<file path="src/rtl/route_sequencer.sv">
// Route step sequencer for the train controller.
// Walks a 16-step route, drives the sensor synchronizer's Selector/Enable,
// qualifies the synchronizer's Y through a dwell filter before advancing,
// and trips a sticky watchdog fault when a step never completes.
module route_sequencer #(
  parameter int unsigned DWELL_CYCLES   = 4,
  parameter int unsigned TIMEOUT_CYCLES = 50000000,
  parameter int unsigned CNT_W          = 26
) (
  input  logic       clk,
  input  logic       reset,
  input  logic       start,
  input  logic       stop,
  input  logic       clear_fault,
  input  logic       sync_y,
  output logic [4:0] selector,
  output logic       sync_en,
  output logic       run,
  output logic       dir,
  output logic       busy,
  output logic       lap_done,
  output logic       fault
);

  localparam logic [2:0] S_IDLE    = 3'd0;
  localparam logic [2:0] S_SETTLE  = 3'd1;
  localparam logic [2:0] S_WAIT    = 3'd2;
  localparam logic [2:0] S_DWELL   = 3'd3;
  localparam logic [2:0] S_ADVANCE = 3'd4;
  localparam logic [2:0] S_FAULT   = 3'd5;

  // Last timeout count before the watchdog trips.
  localparam logic [CNT_W-1:0] TIMEOUT_LAST = CNT_W'(TIMEOUT_CYCLES - 1);
  // Dwell count that, with one more qualifying cycle, completes the step.
  localparam logic [7:0]       DWELL_LAST   = 8'(DWELL_CYCLES - 1);

  logic [2:0]       state, state_n;
  logic [3:0]       step, step_n;
  logic [7:0]       dwell_cnt, dwell_n;
  logic [CNT_W-1:0] timeout_cnt, timeout_n;
  logic             lap_n;
  logic             do_advance;
  logic             active;
  logic             run_n, busy_n, fault_n;

  logic             sync_en_q, run_q, dir_q, busy_q, lap_q, fault_q;

  // Current state drives the synchronizer Enable toggling.
  assign active = (state == S_SETTLE) || (state == S_WAIT) || (state == S_DWELL);

  // Next-state, step and counter logic; stop outranks sync_y, which outranks the timeout.
  always_comb begin
    state_n    = state;
    step_n     = step;
    dwell_n    = dwell_cnt;
    timeout_n  = timeout_cnt;
    lap_n      = 1'b0;
    do_advance = 1'b0;

    case (state)
      S_IDLE: begin
        if (start && !stop) begin
          state_n = S_SETTLE;
        end
      end

      S_SETTLE: begin
        if (stop) begin
          state_n   = S_IDLE;
          dwell_n   = '0;
          timeout_n = '0;
        end else begin
          state_n = S_WAIT;
        end
      end

      S_WAIT: begin
        if (stop) begin
          state_n   = S_IDLE;
          dwell_n   = '0;
          timeout_n = '0;
        end else if (sync_y) begin
          if (DWELL_CYCLES == 1) begin
            do_advance = 1'b1;
          end else begin
            state_n = S_DWELL;
            dwell_n = 8'd1;
          end
        end else if (timeout_cnt == TIMEOUT_LAST) begin
          state_n = S_FAULT;
        end else begin
          timeout_n = timeout_cnt + 1'b1;
        end
      end

      S_DWELL: begin
        if (stop) begin
          state_n   = S_IDLE;
          dwell_n   = '0;
          timeout_n = '0;
        end else if (sync_y) begin
          if (dwell_cnt == DWELL_LAST) begin
            do_advance = 1'b1;
          end else begin
            dwell_n = dwell_cnt + 8'd1;
          end
        end else begin
          // Timeout count is deliberately kept so a bouncing sensor cannot defeat the watchdog.
          state_n = S_WAIT;
          dwell_n = '0;
        end
      end

      S_ADVANCE: begin
        dwell_n   = '0;
        timeout_n = '0;
        state_n   = stop ? S_IDLE : S_SETTLE;
      end

      S_FAULT: begin
        if (clear_fault) begin
          state_n   = S_IDLE;
          timeout_n = '0;
        end
      end

      default: begin
        state_n   = S_IDLE;
        dwell_n   = '0;
        timeout_n = '0;
      end
    endcase

    // The step increments on entry to ADVANCE so a stop during ADVANCE keeps it.
    if (do_advance) begin
      state_n   = S_ADVANCE;
      step_n    = step + 4'd1;
      lap_n     = (step == 4'hF);
      dwell_n   = '0;
      timeout_n = '0;
    end
  end

  // Registered outputs are derived from the next state so they line up with it.
  always_comb begin
    run_n   = (state_n == S_SETTLE) || (state_n == S_WAIT) || (state_n == S_DWELL);
    busy_n  = (state_n != S_IDLE) && (state_n != S_FAULT);
    fault_n = (state_n == S_FAULT);
  end

  // State, counters and output registers with synchronous reset.
  always_ff @(posedge clk) begin
    if (reset) begin
      state       <= S_IDLE;
      step        <= '0;
      dwell_cnt   <= '0;
      timeout_cnt <= '0;
      sync_en_q   <= 1'b0;
      run_q       <= 1'b0;
      dir_q       <= 1'b0;
      busy_q      <= 1'b0;
      lap_q       <= 1'b0;
      fault_q     <= 1'b0;
    end else begin
      state       <= state_n;
      step        <= step_n;
      dwell_cnt   <= dwell_n;
      timeout_cnt <= timeout_n;
      sync_en_q   <= active ? ~sync_en_q : sync_en_q;
      run_q       <= run_n;
      dir_q       <= step_n[3];
      busy_q      <= busy_n;
      lap_q       <= lap_n;
      fault_q     <= fault_n;
    end
  end

  assign selector = {1'b0, step};
  assign sync_en  = sync_en_q;
  assign run      = run_q;
  assign dir      = dir_q;
  assign busy     = busy_q;
  assign lap_done = lap_q;
  assign fault    = fault_q;

endmodule

</file>
<file path="config.mk">
export PLATFORM = asap7
export DESIGN_NAME = route_sequencer
export DESIGN_NICKNAME = d
export VERILOG_FILES = /design/src/rtl/route_sequencer.sv
export SDC_FILE = /design/constraint.sdc
export NUM_CORES = 1
export LEC_CHECK = 0
export ABC_CLOCK_PERIOD_IN_PS = 340
export BUFFER_PORTS_ARGS = -buffer_cell BUFx4_ASAP7_75t_R
export CAP_MARGIN = 15
export CORE_AREA = 1 1 9 15.2
export CORNER = BC
export DETAILED_ROUTE_END_ITERATION = 6
export DIE_AREA = 0 0 10 16.2
export GPL_TIMING_DRIVEN = 0
export MAX_ROUTING_LAYER = M5
export SLEW_MARGIN = 20
export SYNTH_ARGS = -nofsm -noshare
export SYNTH_HDL_FRONTEND = slang
export SYNTH_SLANG_ARGS = --single-unit
</file>
<file path="constraint.sdc">
# times in ps, capacitances in fF
create_clock -name clk -period 340 [get_ports clk]
set_input_delay 17 -clock clk [delete_from_list [all_inputs] [get_ports clk]]
set_output_delay 17 -clock clk [all_outputs]
set_load 1 [all_outputs]
</file>
<file path="asap7_excerpts/config.mk">
# Excerpt of asap7/config.mk
# The design's config.mk overrides what is set with ?=.
export DONT_USE_CELLS          = *x1p*_ASAP7* *xp*_ASAP7*
export DONT_USE_CELLS          += SDF* ICG*
export MIN_ROUTING_LAYER       ?= M2
export MIN_CLK_ROUTING_LAYER   ?= M4
export MAX_ROUTING_LAYER       ?= M7
</file>
<file path="asap7_excerpts/tech.lef">
# Excerpt of asap7/lef/asap7_tech_1x_201209.lef
LAYER M2
  TYPE ROUTING ;
  DIRECTION HORIZONTAL ;
  WIDTH 0.018 ;
  PITCH 0.045 0.036 ;
END M2
LAYER M3
  TYPE ROUTING ;
  DIRECTION VERTICAL ;
  PITCH 0.036 ;
  WIDTH 0.018 ;
END M3
LAYER M4
  TYPE ROUTING ;
  DIRECTION HORIZONTAL ;
  PITCH 0.048 ;
  WIDTH 0.024 ;
END M4
LAYER M5
  TYPE ROUTING ;
  DIRECTION VERTICAL ;
  PITCH 0.048 ;
  WIDTH 0.024 ;
END M5
LAYER M6
  TYPE ROUTING ;
  DIRECTION HORIZONTAL ;
  PITCH 0.064 ;
  WIDTH 0.032 ;
END M6
LAYER M7
  TYPE ROUTING ;
  DIRECTION VERTICAL ;
  PITCH 0.064 ;
  WIDTH 0.032 ;
  TYPE ROUTING ;
  DIRECTION VERTICAL ;
END M7
# Excerpt of asap7/lef/asap7sc7p5t_28_R_1x_220121a.lef
SITE asap7sc7p5t
  CLASS CORE ;
  SIZE 0.054 BY 0.270 ;
END asap7sc7p5t
</file>
<file path="asap7_excerpts/setRC.tcl">
# Excerpt of asap7/setRC.tcl
# kohm/um and fF/um, for estimates until the routed wires are extracted.
set_layer_rc -layer M2 -resistance 4.62311E-02 -capacitance 1.84542E-01
set_layer_rc -layer M3 -resistance 3.63251E-02 -capacitance 1.53955E-01
set_layer_rc -layer M4 -resistance 2.03083E-02 -capacitance 1.89434E-01
set_layer_rc -layer M5 -resistance 1.93005E-02 -capacitance 1.71593E-01
set_layer_rc -layer M6 -resistance 1.18619E-02 -capacitance 1.76146E-01
set_layer_rc -layer M7 -resistance 1.25311E-02 -capacitance 1.47030E-01
set_wire_rc -signal -resistance 3.23151E-02 -capacitance 1.73323E-01
set_wire_rc -clock -resistance 5.13971E-02 -capacitance 1.44549E-01
</file>
<file path="asap7_excerpts/cells.lib">
/* Excerpt of the cell library that the flow read, with its values unchanged. It holds, for a
   selection of cell families, the type with the most total area after synthesis of run 1. Some
   cells of the worst setup path after synthesis of run 1 are included. Some of that path's arcs
   have their delay table, with only the index points near the path's slews and loads. All files
   have the units and conditions of the first. Everything else is left out. */
/* asap7/lib/NLDM/asap7sc7p5t_OA_RVT_FF_nldm_211120.lib.gz */
library (asap7sc7p5t_OA_RVT_FF_nldm_211120) {
  delay_model : table_lookup;
  capacitive_load_unit (1,ff);
  leakage_power_unit : "1pW";
  time_unit : "1ps";
  voltage_unit : "1V";
  nom_temperature : 0;
  nom_voltage : 0.77;
  operating_conditions (PVT_0P77V_0C) {
    process : 1;
    temperature : 0;
    voltage : 0.77;
  }
  cell (OAI21x1_ASAP7_75t_R) {
    area : 0.11664;
    leakage_power () {
      value : 91.5746;
    }
    pin (Y) {
      direction : output;
      function : "(!A1 * !A2) + (!B)";
    }
    pin (A1) {
      direction : input;
      capacitance : 1.23921;
      rise_capacitance : 1.23921;
      fall_capacitance : 1.22492;
    }
    pin (A2) {
      direction : input;
      capacitance : 1.07892;
      rise_capacitance : 1.07761;
      fall_capacitance : 1.07892;
    }
    pin (B) {
      direction : input;
      capacitance : 1.37889;
      rise_capacitance : 1.37827;
      fall_capacitance : 1.37889;
    }
  }
}
/* asap7/lib/NLDM/asap7sc7p5t_SIMPLE_RVT_FF_nldm_211120.lib.gz */
library (asap7sc7p5t_SIMPLE_RVT_FF_nldm_250407) {
  lu_table_template (delay_template_7x7) {
    variable_1 : input_net_transition;
    variable_2 : total_output_net_capacitance;
  }
  cell (AND2x4_ASAP7_75t_R) {
    area : 0.1458;
    pin (Y) {
      direction : output;
      function : "(A * B)";
      timing () {
        related_pin : "B";
        timing_sense : positive_unate;
        timing_type : combinational;
        cell_rise (delay_template_7x7) {
          index_1 ("5, 10, 20");
          index_2 ("2.88, 5.76");
          values ( \
            "14.0492, 16.5452", \
            "15.5063, 17.9984", \
            "18.0845, 20.5913" \
          );
        }
      }
    }
    pin (A) {
      direction : input;
      capacitance : 1.12829;
      rise_capacitance : 1.12829;
      fall_capacitance : 1.10568;
    }
    pin (B) {
      direction : input;
      capacitance : 1.0873;
      rise_capacitance : 1.08537;
      fall_capacitance : 1.0873;
    }
  }
  cell (AND3x1_ASAP7_75t_R) {
    area : 0.08748;
    cell_leakage_power : 64.4823;
    leakage_power () {
      value : 64.4823;
    }
    pin (Y) {
      direction : output;
      function : "(A * B * C)";
    }
    pin (A) {
      direction : input;
      capacitance : 0.653322;
      rise_capacitance : 0.652422;
      fall_capacitance : 0.653322;
    }
    pin (B) {
      direction : input;
      capacitance : 0.612447;
      rise_capacitance : 0.612447;
      fall_capacitance : 0.601276;
    }
    pin (C) {
      direction : input;
      capacitance : 0.645417;
      rise_capacitance : 0.645417;
      fall_capacitance : 0.633478;
    }
  }
  cell (OR3x1_ASAP7_75t_R) {
    area : 0.08748;
    cell_leakage_power : 72.8067;
    leakage_power () {
      value : 72.8067;
    }
    pin (Y) {
      direction : output;
      function : "(A) + (B) + (C)";
    }
    pin (A) {
      direction : input;
      capacitance : 0.653695;
      rise_capacitance : 0.653695;
      fall_capacitance : 0.652467;
    }
    pin (B) {
      direction : input;
      capacitance : 0.613187;
      rise_capacitance : 0.60146;
      fall_capacitance : 0.613187;
    }
    pin (C) {
      direction : input;
      capacitance : 0.646268;
      rise_capacitance : 0.633163;
      fall_capacitance : 0.646268;
    }
  }
  cell (OR3x2_ASAP7_75t_R) {
    area : 0.10206;
    pin (Y) {
      direction : output;
      function : "(A) + (B) + (C)";
      timing () {
        related_pin : "C";
        timing_sense : positive_unate;
        timing_type : combinational;
        cell_fall (delay_template_7x7) {
          index_1 ("5, 10, 20, 40");
          index_2 ("2.88, 5.76, 11.52");
          values ( \
            "27.352, 32.0677, 39.999", \
            "28.2422, 32.9567, 40.8896", \
            "29.9376, 34.6591, 42.5824", \
            "32.9546, 37.7433, 45.7129" \
          );
        }
      }
    }
    pin (A) {
      direction : input;
      capacitance : 0.654571;
      rise_capacitance : 0.654571;
      fall_capacitance : 0.653536;
    }
    pin (B) {
      direction : input;
      capacitance : 0.613134;
      rise_capacitance : 0.601292;
      fall_capacitance : 0.613134;
    }
    pin (C) {
      direction : input;
      capacitance : 0.643408;
      rise_capacitance : 0.630368;
      fall_capacitance : 0.643408;
    }
  }
  cell (OR4x2_ASAP7_75t_R) {
    area : 0.11664;
    pin (Y) {
      direction : output;
      function : "(A) + (B) + (C) + (D)";
      timing () {
        related_pin : "A";
        timing_sense : positive_unate;
        timing_type : combinational;
        cell_fall (delay_template_7x7) {
          index_1 ("20, 40, 80");
          index_2 ("2.88, 5.76, 11.52");
          values ( \
            "34.8224, 40.0703, 48.6542", \
            "40.4556, 45.665, 54.2559", \
            "49.3401, 54.6352, 63.3856" \
          );
        }
      }
      timing () {
        related_pin : "D";
        timing_sense : positive_unate;
        timing_type : combinational;
        cell_fall (delay_template_7x7) {
          index_1 ("10, 20");
          index_2 ("1.44, 2.88, 5.76");
          values ( \
            "32.4115, 35.6892, 40.9294", \
            "33.878, 37.1541, 42.398" \
          );
        }
      }
    }
    pin (A) {
      direction : input;
      capacitance : 0.656953;
      rise_capacitance : 0.656953;
      fall_capacitance : 0.655805;
    }
    pin (B) {
      direction : input;
      capacitance : 0.61397;
      rise_capacitance : 0.602273;
      fall_capacitance : 0.61397;
    }
    pin (C) {
      direction : input;
      capacitance : 0.611683;
      rise_capacitance : 0.599487;
      fall_capacitance : 0.611683;
    }
    pin (D) {
      direction : input;
      capacitance : 0.629715;
      rise_capacitance : 0.616013;
      fall_capacitance : 0.629715;
    }
  }
  cell (XOR2x2_ASAP7_75t_R) {
    area : 0.16038;
    pin (Y) {
      direction : output;
      function : "(A * !B) + (!A * B)";
      timing () {
        related_pin : "B";
        timing_sense : non_unate;
        timing_type : combinational;
        cell_rise (delay_template_7x7) {
          index_1 ("10, 20");
          index_2 ("1.44, 2.88");
          values ( \
            "25.3921, 28.0178", \
            "28.3523, 30.9757" \
          );
        }
      }
    }
    pin (A) {
      direction : input;
      capacitance : 0.995826;
      rise_capacitance : 0.918719;
      fall_capacitance : 0.995826;
    }
    pin (B) {
      direction : input;
      capacitance : 1.08174;
      rise_capacitance : 1.08174;
      fall_capacitance : 1.0752;
    }
  }
}
/* asap7/lib/NLDM/asap7sc7p5t_SEQ_RVT_FF_nldm_220123.lib */
library (asap7sc7p5t_SEQ_RVT_FF_nldm_220123) {
  lu_table_template (delay_template_7x7) {
    variable_1 : input_net_transition;
    variable_2 : total_output_net_capacitance;
  }
  cell (DFFHQNx1_ASAP7_75t_R) {
    area : 0.2916;
    leakage_power () {
      value : 150.698;
    }
    pin (QN) {
      direction : output;
      function : "IQN";
      timing () {
        related_pin : "CLK";
        timing_sense : non_unate;
        timing_type : rising_edge;
        cell_fall (delay_template_7x7) {
          index_1 ("5, 10");
          index_2 ("2.88, 5.76, 11.52");
          values ( \
            "41.5655, 50.4255, 65.2031", \
            "43.095, 51.954, 66.7169" \
          );
        }
      }
    }
    pin (CLK) {
      direction : input;
      capacitance : 0.52201;
      rise_capacitance : 0.517449;
      fall_capacitance : 0.52201;
    }
    pin (D) {
      direction : input;
      capacitance : 0.62135;
      rise_capacitance : 0.62135;
      fall_capacitance : 0.619256;
    }
    ff (IQN,IQNN) {
      clocked_on : "CLK";
      next_state : "!D";
    }
  }
}
</file>
Use of the excerpt's cells after synthesis of run 1
- cells by type (cell ; number ; area of all instances (µm²)):
    DFFHQNx1 ; 46 ; 13.414
    OAI21x1 ; 22 ; 2.566
    OR3x1 ; 19 ; 1.662
    AND3x1 ; 16 ; 1.400
    XOR2x2 ; 5 ; 0.802
    OR4x2 ; 4 ; 0.467
    AND2x4 ; 1 ; 0.146
    OR3x2 ; 1 ; 0.102
    types not in the excerpt (23) ; 131 ; 12.116
    all cells ; 245 ; 32.674

Slew, load and delay along the worst setup path after synthesis of run 1
OpenSTA, ideal clock, no wires.
- path kind: register to register
- clock arrival at the launching flip-flop: 0.0 ps
- arc by arc (cell ; pins ; edge in and out ; input transition (ps) ; fanout ; load capacitance (fF) ; arc delay (ps)):
    DFFHQNx1 ; CLK->QN ; rise->fall ; 0.0 ; 6 ; 4.72 ; 45.7
    OR4x2 ; A->Y ; fall->fall ; 33.4 ; 6 ; 4.24 ; 41.1
    OR4x2 ; D->Y ; fall->fall ; 19.6 ; 4 ; 3.71 ; 38.6
    OR3x2 ; C->Y ; fall->fall ; 18.2 ; 8 ; 4.94 ; 33.0
    OR4x2 ; D->Y ; fall->fall ; 19.3 ; 3 ; 2.76 ; 36.8
    XOR2x2 ; B->Y ; fall->rise ; 15.7 ; 1 ; 1.09 ; 26.4
    AND2x4 ; B->Y ; rise->rise ; 8.2 ; 1 ; 0.62 ; 13.0
- arrival time: 234.6 ps
- required time: 325.1 ps
- path slack: 90.5 ps

==> flow_metrics.py, run 1 <==
metrics = {
    "sta": {
        "fmax_ghz": 3.86,
        "relSlewSlack": 0.845,
        "slew_violations": 0,
        "skew_ps": 2.44,
        "worstMarginPinSlew_ps": 49.6,
        "fin_tns_setup_ps": 0,
        "hold_violations": 0,
        "min_period_over_period": 0.763,
        "rsz0062_at_grt": "no",
        "setup_violations": 0,
        "period_needed_ps": 259,
    },
    "logic_synthesis": {
        "synth-seq-cells": 46,
        "synth_area_leader_cell": "DFFHQNx1",
        "synth_area_um2": 32.7,
        "synth_nets": 251,
        "synthCells": 245,
        "syn_avg_cell_area_um2": 0.133,
        "ys_seq_area_frac": 0.411,
        "ys_types": 31,
        "synth-warning-count": 1,
        "synth_top_area_share": 0.411,
        "synthTopCellsByArea": "DFFHQNx1 (41%), OAI21x1 (7.9%), OA211x2 (7.5%)",
    },
    "place": {
        "place_inst": 364,
        "port_buffers": 15,
        "dpl_cell_area_um2": 37.2,
        "gp_congestion": 0.532,
        "dp.final_hpwl_um": 433,
    },
    "route": {
        "wl_per_cell_um": 1.51,
        "firstDrtPassIters": 2,
        "routed_wirelength_um": 562,
        "dr_total_vias": 2217,
        "vias_per_cell": 5.94,
        "ant_nets": 0,
        "drt-initial-drc-count": 56,
        "drc": 0,
    },
    "power_and_ir_drop": {
        "irDropWorstVdd_v": 0.00286,
        "p_leak_nw": 24.0,
        "p_per_area_nw_per_um2": 9760,
    },
    "clocking": {
        "cts_tree": "built",
        "cts_num_sinks": 46,
        "clockBufferDepth": 2,
        "cts_inserted_buffers": 5,
        "root_buffer": "BUFx4",
        "clkLatencyLatePin_ps": 43,
        "cts-htree-levels": 2,
        "clkTransAtPathRegs_ps": 19,
    },
    "layout": {
        "seqCellArea_um2": 13.4,
        "antennaDiodeCount": 0,
        "stdcell_area_um2": 38.4,
        "instances_no_fill": 373,
        "fill_cells": 535,
        "final_nets": 275,
        "final_common_cell": "DFFHQNx1",
        "mostFrequentLayoutCells": "DFFHQNx1 (46), OAI21x1 (22), OA211x2 (21)",
        "area_growth_pct": 17.4,
        "drive_above_1_share": 0.383,
        "multi_input_area_um2": 17.7,
    },
    "grt": {
        "grt_pass1_wl_um": 935,
        "grt_overflow": 0,
        "grt_util_m3": 0.105,
        "busiest_layer": "M3",
        "gr-usage-m2": 0.0736,
        "track_usage": 0.0576,
        "grt_pass1_vias": 2159,
        "grt_max_degree": 14,
        "m4_usage": 0.00886,
    },
    "worst_setup_path": {
        "critPathCaptureType": "flip-flop",
        "crit_type": "flip-flop to flip-flop",
        "worstPathArrival_ps": 296,
        "worst_setup_path_start_kind": "flip-flop",
        "crit_required_ps": 376,
        "worstPathMaxFanout": 8,
        "rr_worst_depth": 6,
    },
    "hold_path": {
        "holdPathStages": 4,
        "hp-class": "primary input to flip-flop",
    },
    "floorplanning": {
        "core.rowCount": 52,
        "die_h_um": 16.2,
        "core_area_um2": 111,
        "die_w_um": 10,
        "die-area_um2": 162,
        "ios": 17,
        "start_util": 0.293,
    },
    "status": {
        "status": "finished clean",
    },
    "job": {
        "cap_violations": 0,
    },
}
==> cell usage after synthesis (all sizes together) <==
cell	number
NOR2	4
AO22	1
AOI221	1
OR3	22
OA21	7
XOR2	5
AOI21	1
INV	20
DFFHQN	46
AND2	13
OR5	2
OAI21	22
AO21	5
OR4	14
AND5	1
OR2	12
BUF	9
OA211	21
AO221	1
AND3	17
XNOR2	4
AND4	3
NAND2	13
TIELO	1
==> stage by stage <==
stage	util	total power, mW	hold WS, ps	setup WS (ps)
6_report	0.344	0.374	3.86	80.7
5_1_grt	0.344	0.382	3.43	75.2
4_1_cts	0.344	0.378	2.35	80.9
3_5_place_dp	0.334	0.242	31.3	78.7
3_3_place_gp	0.334	0.242	31.1	79.2
2_1_floorplan	-	0.235	11.7	90.5
==> state kept, by name (all words and copies together) (netlist names) <==
| name | count |
|---|---|
| step | 4 |
| sync_en | 1 |
| timeout_cnt | 26 |
| state | 3 |
| dwell_cnt | 8 |
| fault | 1 |
| lap_done | 1 |
| busy | 1 |
| run | 1 |
==> worst max-delay path, stage by stage, from the launching register on <==
cell and delay [ps]:
DFFHQNx1 53, OR4x2 44, OR4x2 40, OR3x2 35, OR4x2 38, XOR2x2 27
AND2x4 13
==> area by class of cell <==
cell class | count | area share
Multi-Input combinational cell | 169 | 0.461
Timing Repair Buffer | 17 | 0.0437
Tap cell | 104 | 0.0791
Clock buffer | 7 | 0.0255
Tie cell | 1 | 0.00114
Sequential cell | 46 | 0.350
Buffer | 9 | 0.0175
Inverter | 20 | 0.0228
==> layer usage <==
metal | wire length, um | share of wire
M2 | 188 | 0.33
M5 | 28 | 0.050
M3 | 329 | 0.59
M6 | 0 | 0
M4 | 15 | 0.027
M7 | 0 | 0
==> timing repair <==
| item | 4_1_cts | 5_1_grt |
|---|---|---|
| hold buffers | 2 | 0 |
| hold endpoints to repair | 3 | 0 |
| resized for setup | 0 | 0 |
| setup buffers | 0 | 0 |
==> final timing paths <==
check                          to  slack (ps)      startpoint
hold reg to reg          lap_done          40         step[3]
setup / recovery  timeout_cnt[18]          81  timeout_cnt[0]
hold / removal           lap_done           4           reset
setup reg to reg  timeout_cnt[18]          81  timeout_cnt[0]
==> power breakdown <==
part	switching, mW	internal (mW)
logic	0.0145	0.0129
clock network	0.0648	0.0750
registers	0.00186	0.205
total	0.0812	0.293
==> cell families (layout without fill, tap and decap cells) <==
logic type      count (synthesis)  after routing  synth area share
flops                          46             46             0.411
other cells                     1              1           0.00134
compound gates                 59             59             0.207
simple gates                  101            101             0.290
xor+xnor                        9              9            0.0442
buf+inv                        29             53            0.0473
Power figures use the tool's default switching activity.
==> inputs of run 2 (changes only) <==
--- a/config.mk
+++ b/config.mk
@@ -5,7 +5,7 @@
 export SDC_FILE = /design/constraint.sdc
 export NUM_CORES = 1
 export LEC_CHECK = 0
-export ABC_CLOCK_PERIOD_IN_PS = 340
+export ABC_CLOCK_PERIOD_IN_PS = 247
 export BUFFER_PORTS_ARGS = -buffer_cell BUFx4_ASAP7_75t_R
 export CAP_MARGIN = 15
 export CORE_AREA = 1 1 9 15.2
==> constraint.sdc (replaced) <==
# times in ps, capacitances in fF
create_clock -name clk -period 247 [get_ports clk]
set_input_delay 12.35 -clock clk [delete_from_list [all_inputs] [get_ports clk]]
set_output_delay 12.35 -clock clk [all_outputs]
set_load 1 [all_outputs]
==> flow_metrics.py, run 2 (synthesis gave the netlist of run 1 again) <==
metrics = {
    "status": {
        "status": "finished clean",
    },
    "place": {
        "gp_congestion": 0.520,
        "pre_cts_ws_ps": -10.9,
        "dp.final_hpwl_um": 442,
        "dpl_cell_area_um2": 37.3,
        "port_buffers": 15,
    },
    "floorplanning": {
        "die_w_um": 10,
        "die-area_um2": 162,
        "ios": 17,
        "core.rowCount": 52,
        "start_util": 0.293,
        "core_area_um2": 111,
        "die_h_um": 16.2,
    },
    "worst_setup_path": {
        "r2r_slack_ps": 9,
        "crit_type": "flip-flop to flip-flop",
        "critPathBufInv": 2,
        "worst_setup_path_start_kind": "flip-flop",
        "critPathCaptureType": "flip-flop",
        "worstPathArrival_ps": 275,
        "crit_family": "simple AND/OR/NAND/NOR gates",
        "r2r-start": "state[2]",
        "crit_slowest_cell": "DFFHQNx1",
        "cp_slowest_stage_delay_ps": 57,
        "crit_required_ps": 283,
        "rr_worst_depth": 7,
        "setup.worst_path.start": "state[2]",
        "worstPathMaxFanout": 8,
        "r2r-end": "timeout_cnt[18]",
        "path_cells": "INVx1 -> AND4x1 -> AO221x1 -> BUFx2 -> OR4x2 -> XOR2x2 -> AND2x4",
    },
    "sta": {
        "holdWs_ps": 5.96,
        "relSlewSlack": 0.854,
        "slew_violations": 0,
        "min_period_over_period": 0.965,
        "rsz0062_at_grt": "no",
        "period_needed_ps": 238,
        "worstMarginPinSlew_ps": 46.6,
        "hold_violations": 0,
        "fin_tns_setup_ps": 0,
        "fin_ws_ps": 8.53,
        "setup_violations": 0,
        "skew_ps": 2.57,
        "fmax_ghz": 4.19,
    },
    "route": {
        "drc": 0,
        "dr_total_vias": 2170,
        "drt-initial-drc-count": 24,
        "wl_per_cell_um": 1.51,
        "routed_wirelength_um": 577,
        "dr_wl_m4_um": 19,
        "firstDrtPassIters": 3,
        "ant_nets": 0,
        "vias_per_cell": 5.67,
        "wl_m2_um": 194,
        "dr_wl_m3_um": 341,
    },
    "layout": {
        "regMostFlops": "timeout_cnt",
        "fill_cells": 544,
        "antennaDiodeCount": 0,
        "largest_reg_flops": 26,
        "seqCellArea_um2": 13.4,
        "area_growth_pct": 19.3,
        "final_nets": 285,
        "multi_input_area_um2": 17.7,
        "top_regs": "timeout_cnt (26), dwell_cnt (8), step (4)",
        "drive_above_1_share": 0.412,
        "stdcell_area_um2": 39.0,
        "final_common_cell": "DFFHQNx1",
        "mostFrequentLayoutCells": "DFFHQNx1 (45), OAI21x1 (22), OA211x2 (21)",
    },
    "hold_path": {
        "holdPathStages": 3,
        "hold_start": "start",
        "hp-class": "primary input to flip-flop",
        "hold_path_end": "run",
    },
    "power_and_ir_drop": {
        "finalPower_uw": 475,
        "irDropWorstVdd_v": 0.00352,
        "p_per_area_nw_per_um2": 12200,
        "p_leak_nw": 25.1,
    },
    "grt": {
        "grt_pass1_wl_um": 956,
        "grt_overflow": 0,
        "track_usage": 0.0592,
        "grt_max_degree": 14,
        "grt_pass1_vias": 2197,
    },
    "clocking": {
        "root_buffer": "BUFx4",
        "cts-htree-levels": 2,
        "cts_inserted_buffers": 5,
        "cts_num_sinks": 46,
        "clockBufferDepth": 2,
        "cts_tree": "built",
        "clkTransAtPathRegs_ps": 18,
        "clkLatencyLatePin_ps": 43,
    },
    "job": {
        "cap_violations": 0,
    },
}
run 2: cell types whose count changed in the layout (fill, tap and decap cells not counted):
cell / before / now
INVx1: 20 / 19
DFFHQNx1: 46 / 45
INVx2: 0 / 1
BUFx3: 1 / 10
BUFx2: 10 / 12
DFFHQNx2: 0 / 1
BUFx4f: 0 / 1
BUFx12: 2 / 0
run 2: routing by layer:
layer	track usage	up-vias	part of all wire
M1	-	937	-
M2	0.0794	1171	0.34
M3	0.107	46	0.59
M4	0.00962	16	0.033
M5	0.0211	0	0.035
M6	-	0	0
M7	-	-	0
run 2: worst min-delay path: cells and delay by family:
| kind | cells | cell delay [ps] |
|---|---|---|
| AOI/OAI and AO/OA | 2 | 33 |
| buffers and inverters | 1 | 16 |
run 2: power breakdown:
part           switching (mW)  total, mW  internal, mW
Sequential            0.00199      0.285         0.283
Clock                  0.0868      0.151        0.0637
Combinational          0.0207     0.0393        0.0186
run 2: final cells by class:
class,count,share of cell area
inverter,20,0.0228
multi-input combinational,169,0.453
buffer,9,0.0172
clock buffer,7,0.0180
tap,104,0.0778
timing repair buffer,27,0.0651
tie,1,0.00112
sequential,46,0.345
run 2: through the flow:
stage          utilization  cells
4_1_cts              0.344    376
5_1_grt              0.350    383
3_3_place_gp         0.334    364
2_1_floorplan            -    245
3_5_place_dp         0.334    364
6_report             0.350    383
run 2: how the worst max path moves through the flow:
| stage | endpoint | slack [ps] | cells past startpoint |
|---|---|---|---|
| after floorplan | timeout_cnt[18] | -0.7 | 6 |
| after global placement | timeout_cnt[18] | -10 | 6 |
| after detailed placement | timeout_cnt[18] | -11 | 6 |
| after CTS | dwell_cnt[4] | 0.3 | 6 |
| after global routing | timeout_cnt[12] | 2 | 7 |
| final | timeout_cnt[18] | 9 | 7 |
run 2: timing repair:
item                                    4_1_cts  5_1_grt
pin swaps                                     0        2
endpoints found under the setup margin        2       25
gates resized for setup                       0        1
hold buffers                                  3        0
setup buffers                                 2        7
hold endpoints to repair                      3        0
==> inputs of run 3 (changes only) <==
--- a/config.mk
+++ b/config.mk
@@ -10,11 +10,13 @@
 export CAP_MARGIN = 15
 export CORE_AREA = 1 1 9 15.2
 export CORNER = BC
+export CTS_BUF_LIST = BUFx16f_ASAP7_75t_R
 export DETAILED_ROUTE_END_ITERATION = 6
 export DIE_AREA = 0 0 10 16.2
 export GPL_TIMING_DRIVEN = 0
 export MAX_ROUTING_LAYER = M5
-export SLEW_MARGIN = 20
+export PLACE_DENSITY_LB_ADDON = 0.2
+export SLEW_MARGIN = 5
 export SYNTH_ARGS = -nofsm -noshare
 export SYNTH_HDL_FRONTEND = slang
 export SYNTH_SLANG_ARGS = --single-unit
==> flow_metrics.py, run 3 (synthesis gave the netlist of run 1 again) <==
metrics = {
    "layout": {
        "fill_cells": 560,
        "final_nets": 279,
        "antennaDiodeCount": 0,
        "instances_no_fill": 378,
        "final_common_cell": "DFFHQNx1",
        "mostFrequentLayoutCells": "DFFHQNx1 (45), OAI21x1 (22), OA211x2 (21)",
        "drive_above_1_share": 0.401,
        "stdcell_area_um2": 39.6,
        "top_regs": "timeout_cnt (26), dwell_cnt (8), step (4)",
        "area_growth_pct": 21.1,
        "regMostFlops": "timeout_cnt",
        "largest_reg_flops": 26,
    },
    "worst_setup_path": {
        "cpMostUsedCell": "OR4x2",
        "crit_required_ps": 270,
        "crit_type": "flip-flop to flip-flop",
        "crit_slowest_cell": "DFFHQNx1",
        "worstPathMaxFanout": 7,
        "path_cells": "OR4x2 -> OR4x2 -> OR3x2 -> OR4x2 -> XOR2x2 -> AND2x4",
        "worst_setup_path_start_kind": "flip-flop",
        "r2r-start": "timeout_cnt[3]",
        "worstPathArrival_ps": 263,
        "cp_slowest_stage_delay_ps": 40,
        "setup.worst_path.start": "timeout_cnt[3]",
        "critPathCaptureType": "flip-flop",
    },
    "place": {
        "gp_congestion": 0.520,
        "port_buffers": 15,
        "dpl_cell_area_um2": 37.3,
        "place_inst": 364,
        "dp.final_hpwl_um": 443,
    },
    "route": {
        "dr_wl_m3_um": 339,
        "vias_per_cell": 5.85,
        "drt-initial-drc-count": 34,
        "firstDrtPassIters": 3,
        "wl_per_cell_um": 1.55,
        "wl_m2_um": 206,
        "drc": 0,
        "routed_wirelength_um": 587,
        "ant_nets": 0,
        "dr_wl_m4_um": 19,
        "dr_total_vias": 2213,
        "highest_layer": "M5",
    },
    "grt": {
        "grt_overflow": 0,
        "grt_pass1_wl_um": 987,
        "grt_pass1_vias": 2159,
        "track_usage": 0.0614,
        "grt_max_degree": 14,
    },
    "sta": {
        "slew_violations": 0,
        "period_needed_ps": 240,
        "min_period_over_period": 0.973,
        "holdWs_ps": 3.28,
        "setup_violations": 0,
        "rsz0062_at_grt": "no",
        "relSlewSlack": 0.854,
        "worstMarginPinSlew_ps": 46.7,
        "fin_tns_setup_ps": 0,
        "hold_violations": 0,
        "fmax_ghz": 4.16,
        "skew_ps": 2.80,
    },
    "floorplanning": {
        "ios": 17,
        "die-area_um2": 162,
        "die_w_um": 10,
        "die_h_um": 16.2,
        "start_util": 0.293,
        "core_area_um2": 111,
        "core.rowCount": 52,
    },
    "power_and_ir_drop": {
        "finalPower_uw": 627,
        "p_leak_nw": 25.7,
        "p_per_area_nw_per_um2": 15900,
        "irDropWorstVdd_v": 0.00452,
    },
    "job": {
        "cap_violations": 0,
    },
    "hold_path": {
        "hold_start": "reset",
        "hp-class": "primary input to flip-flop",
    },
    "clocking": {
        "root_buffer": "BUFx16f",
        "cts_num_sinks": 46,
        "cts_inserted_buffers": 5,
        "clockBufferDepth": 2,
        "clkTransAtPathRegs_ps": 9,
        "cts_tree": "built",
        "cts-htree-levels": 2,
        "clkLatencyLatePin_ps": 33,
    },
    "status": {
        "status": "finished clean",
    },
}
==> run 3: final cells by class <==
| class | instances | area, um2 | share of cell area |
|---|---|---|---|
| clock inverters | 3 | 0.160 | 0.00405 |
| tie cells | 1 | 0.0437 | 0.00111 |
| inverters | 20 | 0.889 | 0.0225 |
| plain buffers | 9 | 0.685 | 0.0173 |
| multi-input cells | 169 | 17.7 | 0.447 |
| clock buffers | 5 | 1.60 | 0.0405 |
| well taps | 104 | 3.03 | 0.0766 |
| flip-flops and latches | 46 | 13.4 | 0.339 |
| repair buffers | 21 | 2.04 | 0.0516 |
==> run 3: path summary, 6_finish.rpt <==
check / endpoint / slack [ps] / depth (start not counted)
setup / recovery: timeout_cnt[18] / 7 / 6
hold / removal: state[2] / 3 / 3
setup reg to reg: timeout_cnt[18] / 7 / 6
hold reg to reg: lap_done / 42 / 2
==> run 3: worst max-delay path: cells and delay by family (launching register included) <==
family                    cells  cell delay, ps
xor gates and xnor gates      1              26
DFF                           1              40
and+or+nand+nor               5             162
==> run 3: per-stage QoR <==
| stage | utilization | worst slack [ps] |
|---|---|---|
| global route | 0.355 | 0.764 |
| CTS | 0.352 | 0.142 |
| floorplan | - | -0.712 |
| finish | 0.355 | 6.66 |
| global placement | 0.334 | -12.1 |
| detailed placement | 0.334 | -12.0 |
==> run 3: per-layer routing <==
metal	vias to the layer above	GRT usage
M1	926	-
M2	1202	0.0845
M3	64	0.109
M4	21	0.0116
M5	0	0.0214
M6	0	-
M7	-	-
==> run 3: report_power, final <==
part	switching [mW]	total (mW)	leakage [nW]	internal (mW)
Combinational	0.0206	0.0390	16.3	0.0183
Clock	0.112	0.300	1.71	0.188
Sequential	0.00205	0.288	7.62	0.286
==> run 3: what timing repair did <==
| item | in CTS | in global routing |
|---|---|---|
| pin swaps | 2 | 4 |
| hold buffers | 1 | 0 |
| setup buffers | 2 | 3 |
| cloned | 0 | 0 |
| endpoints found under the hold margin | 2 | 0 |
| resized for setup | 0 | 3 |
| endpoints found under the setup margin | 3 | 25 |
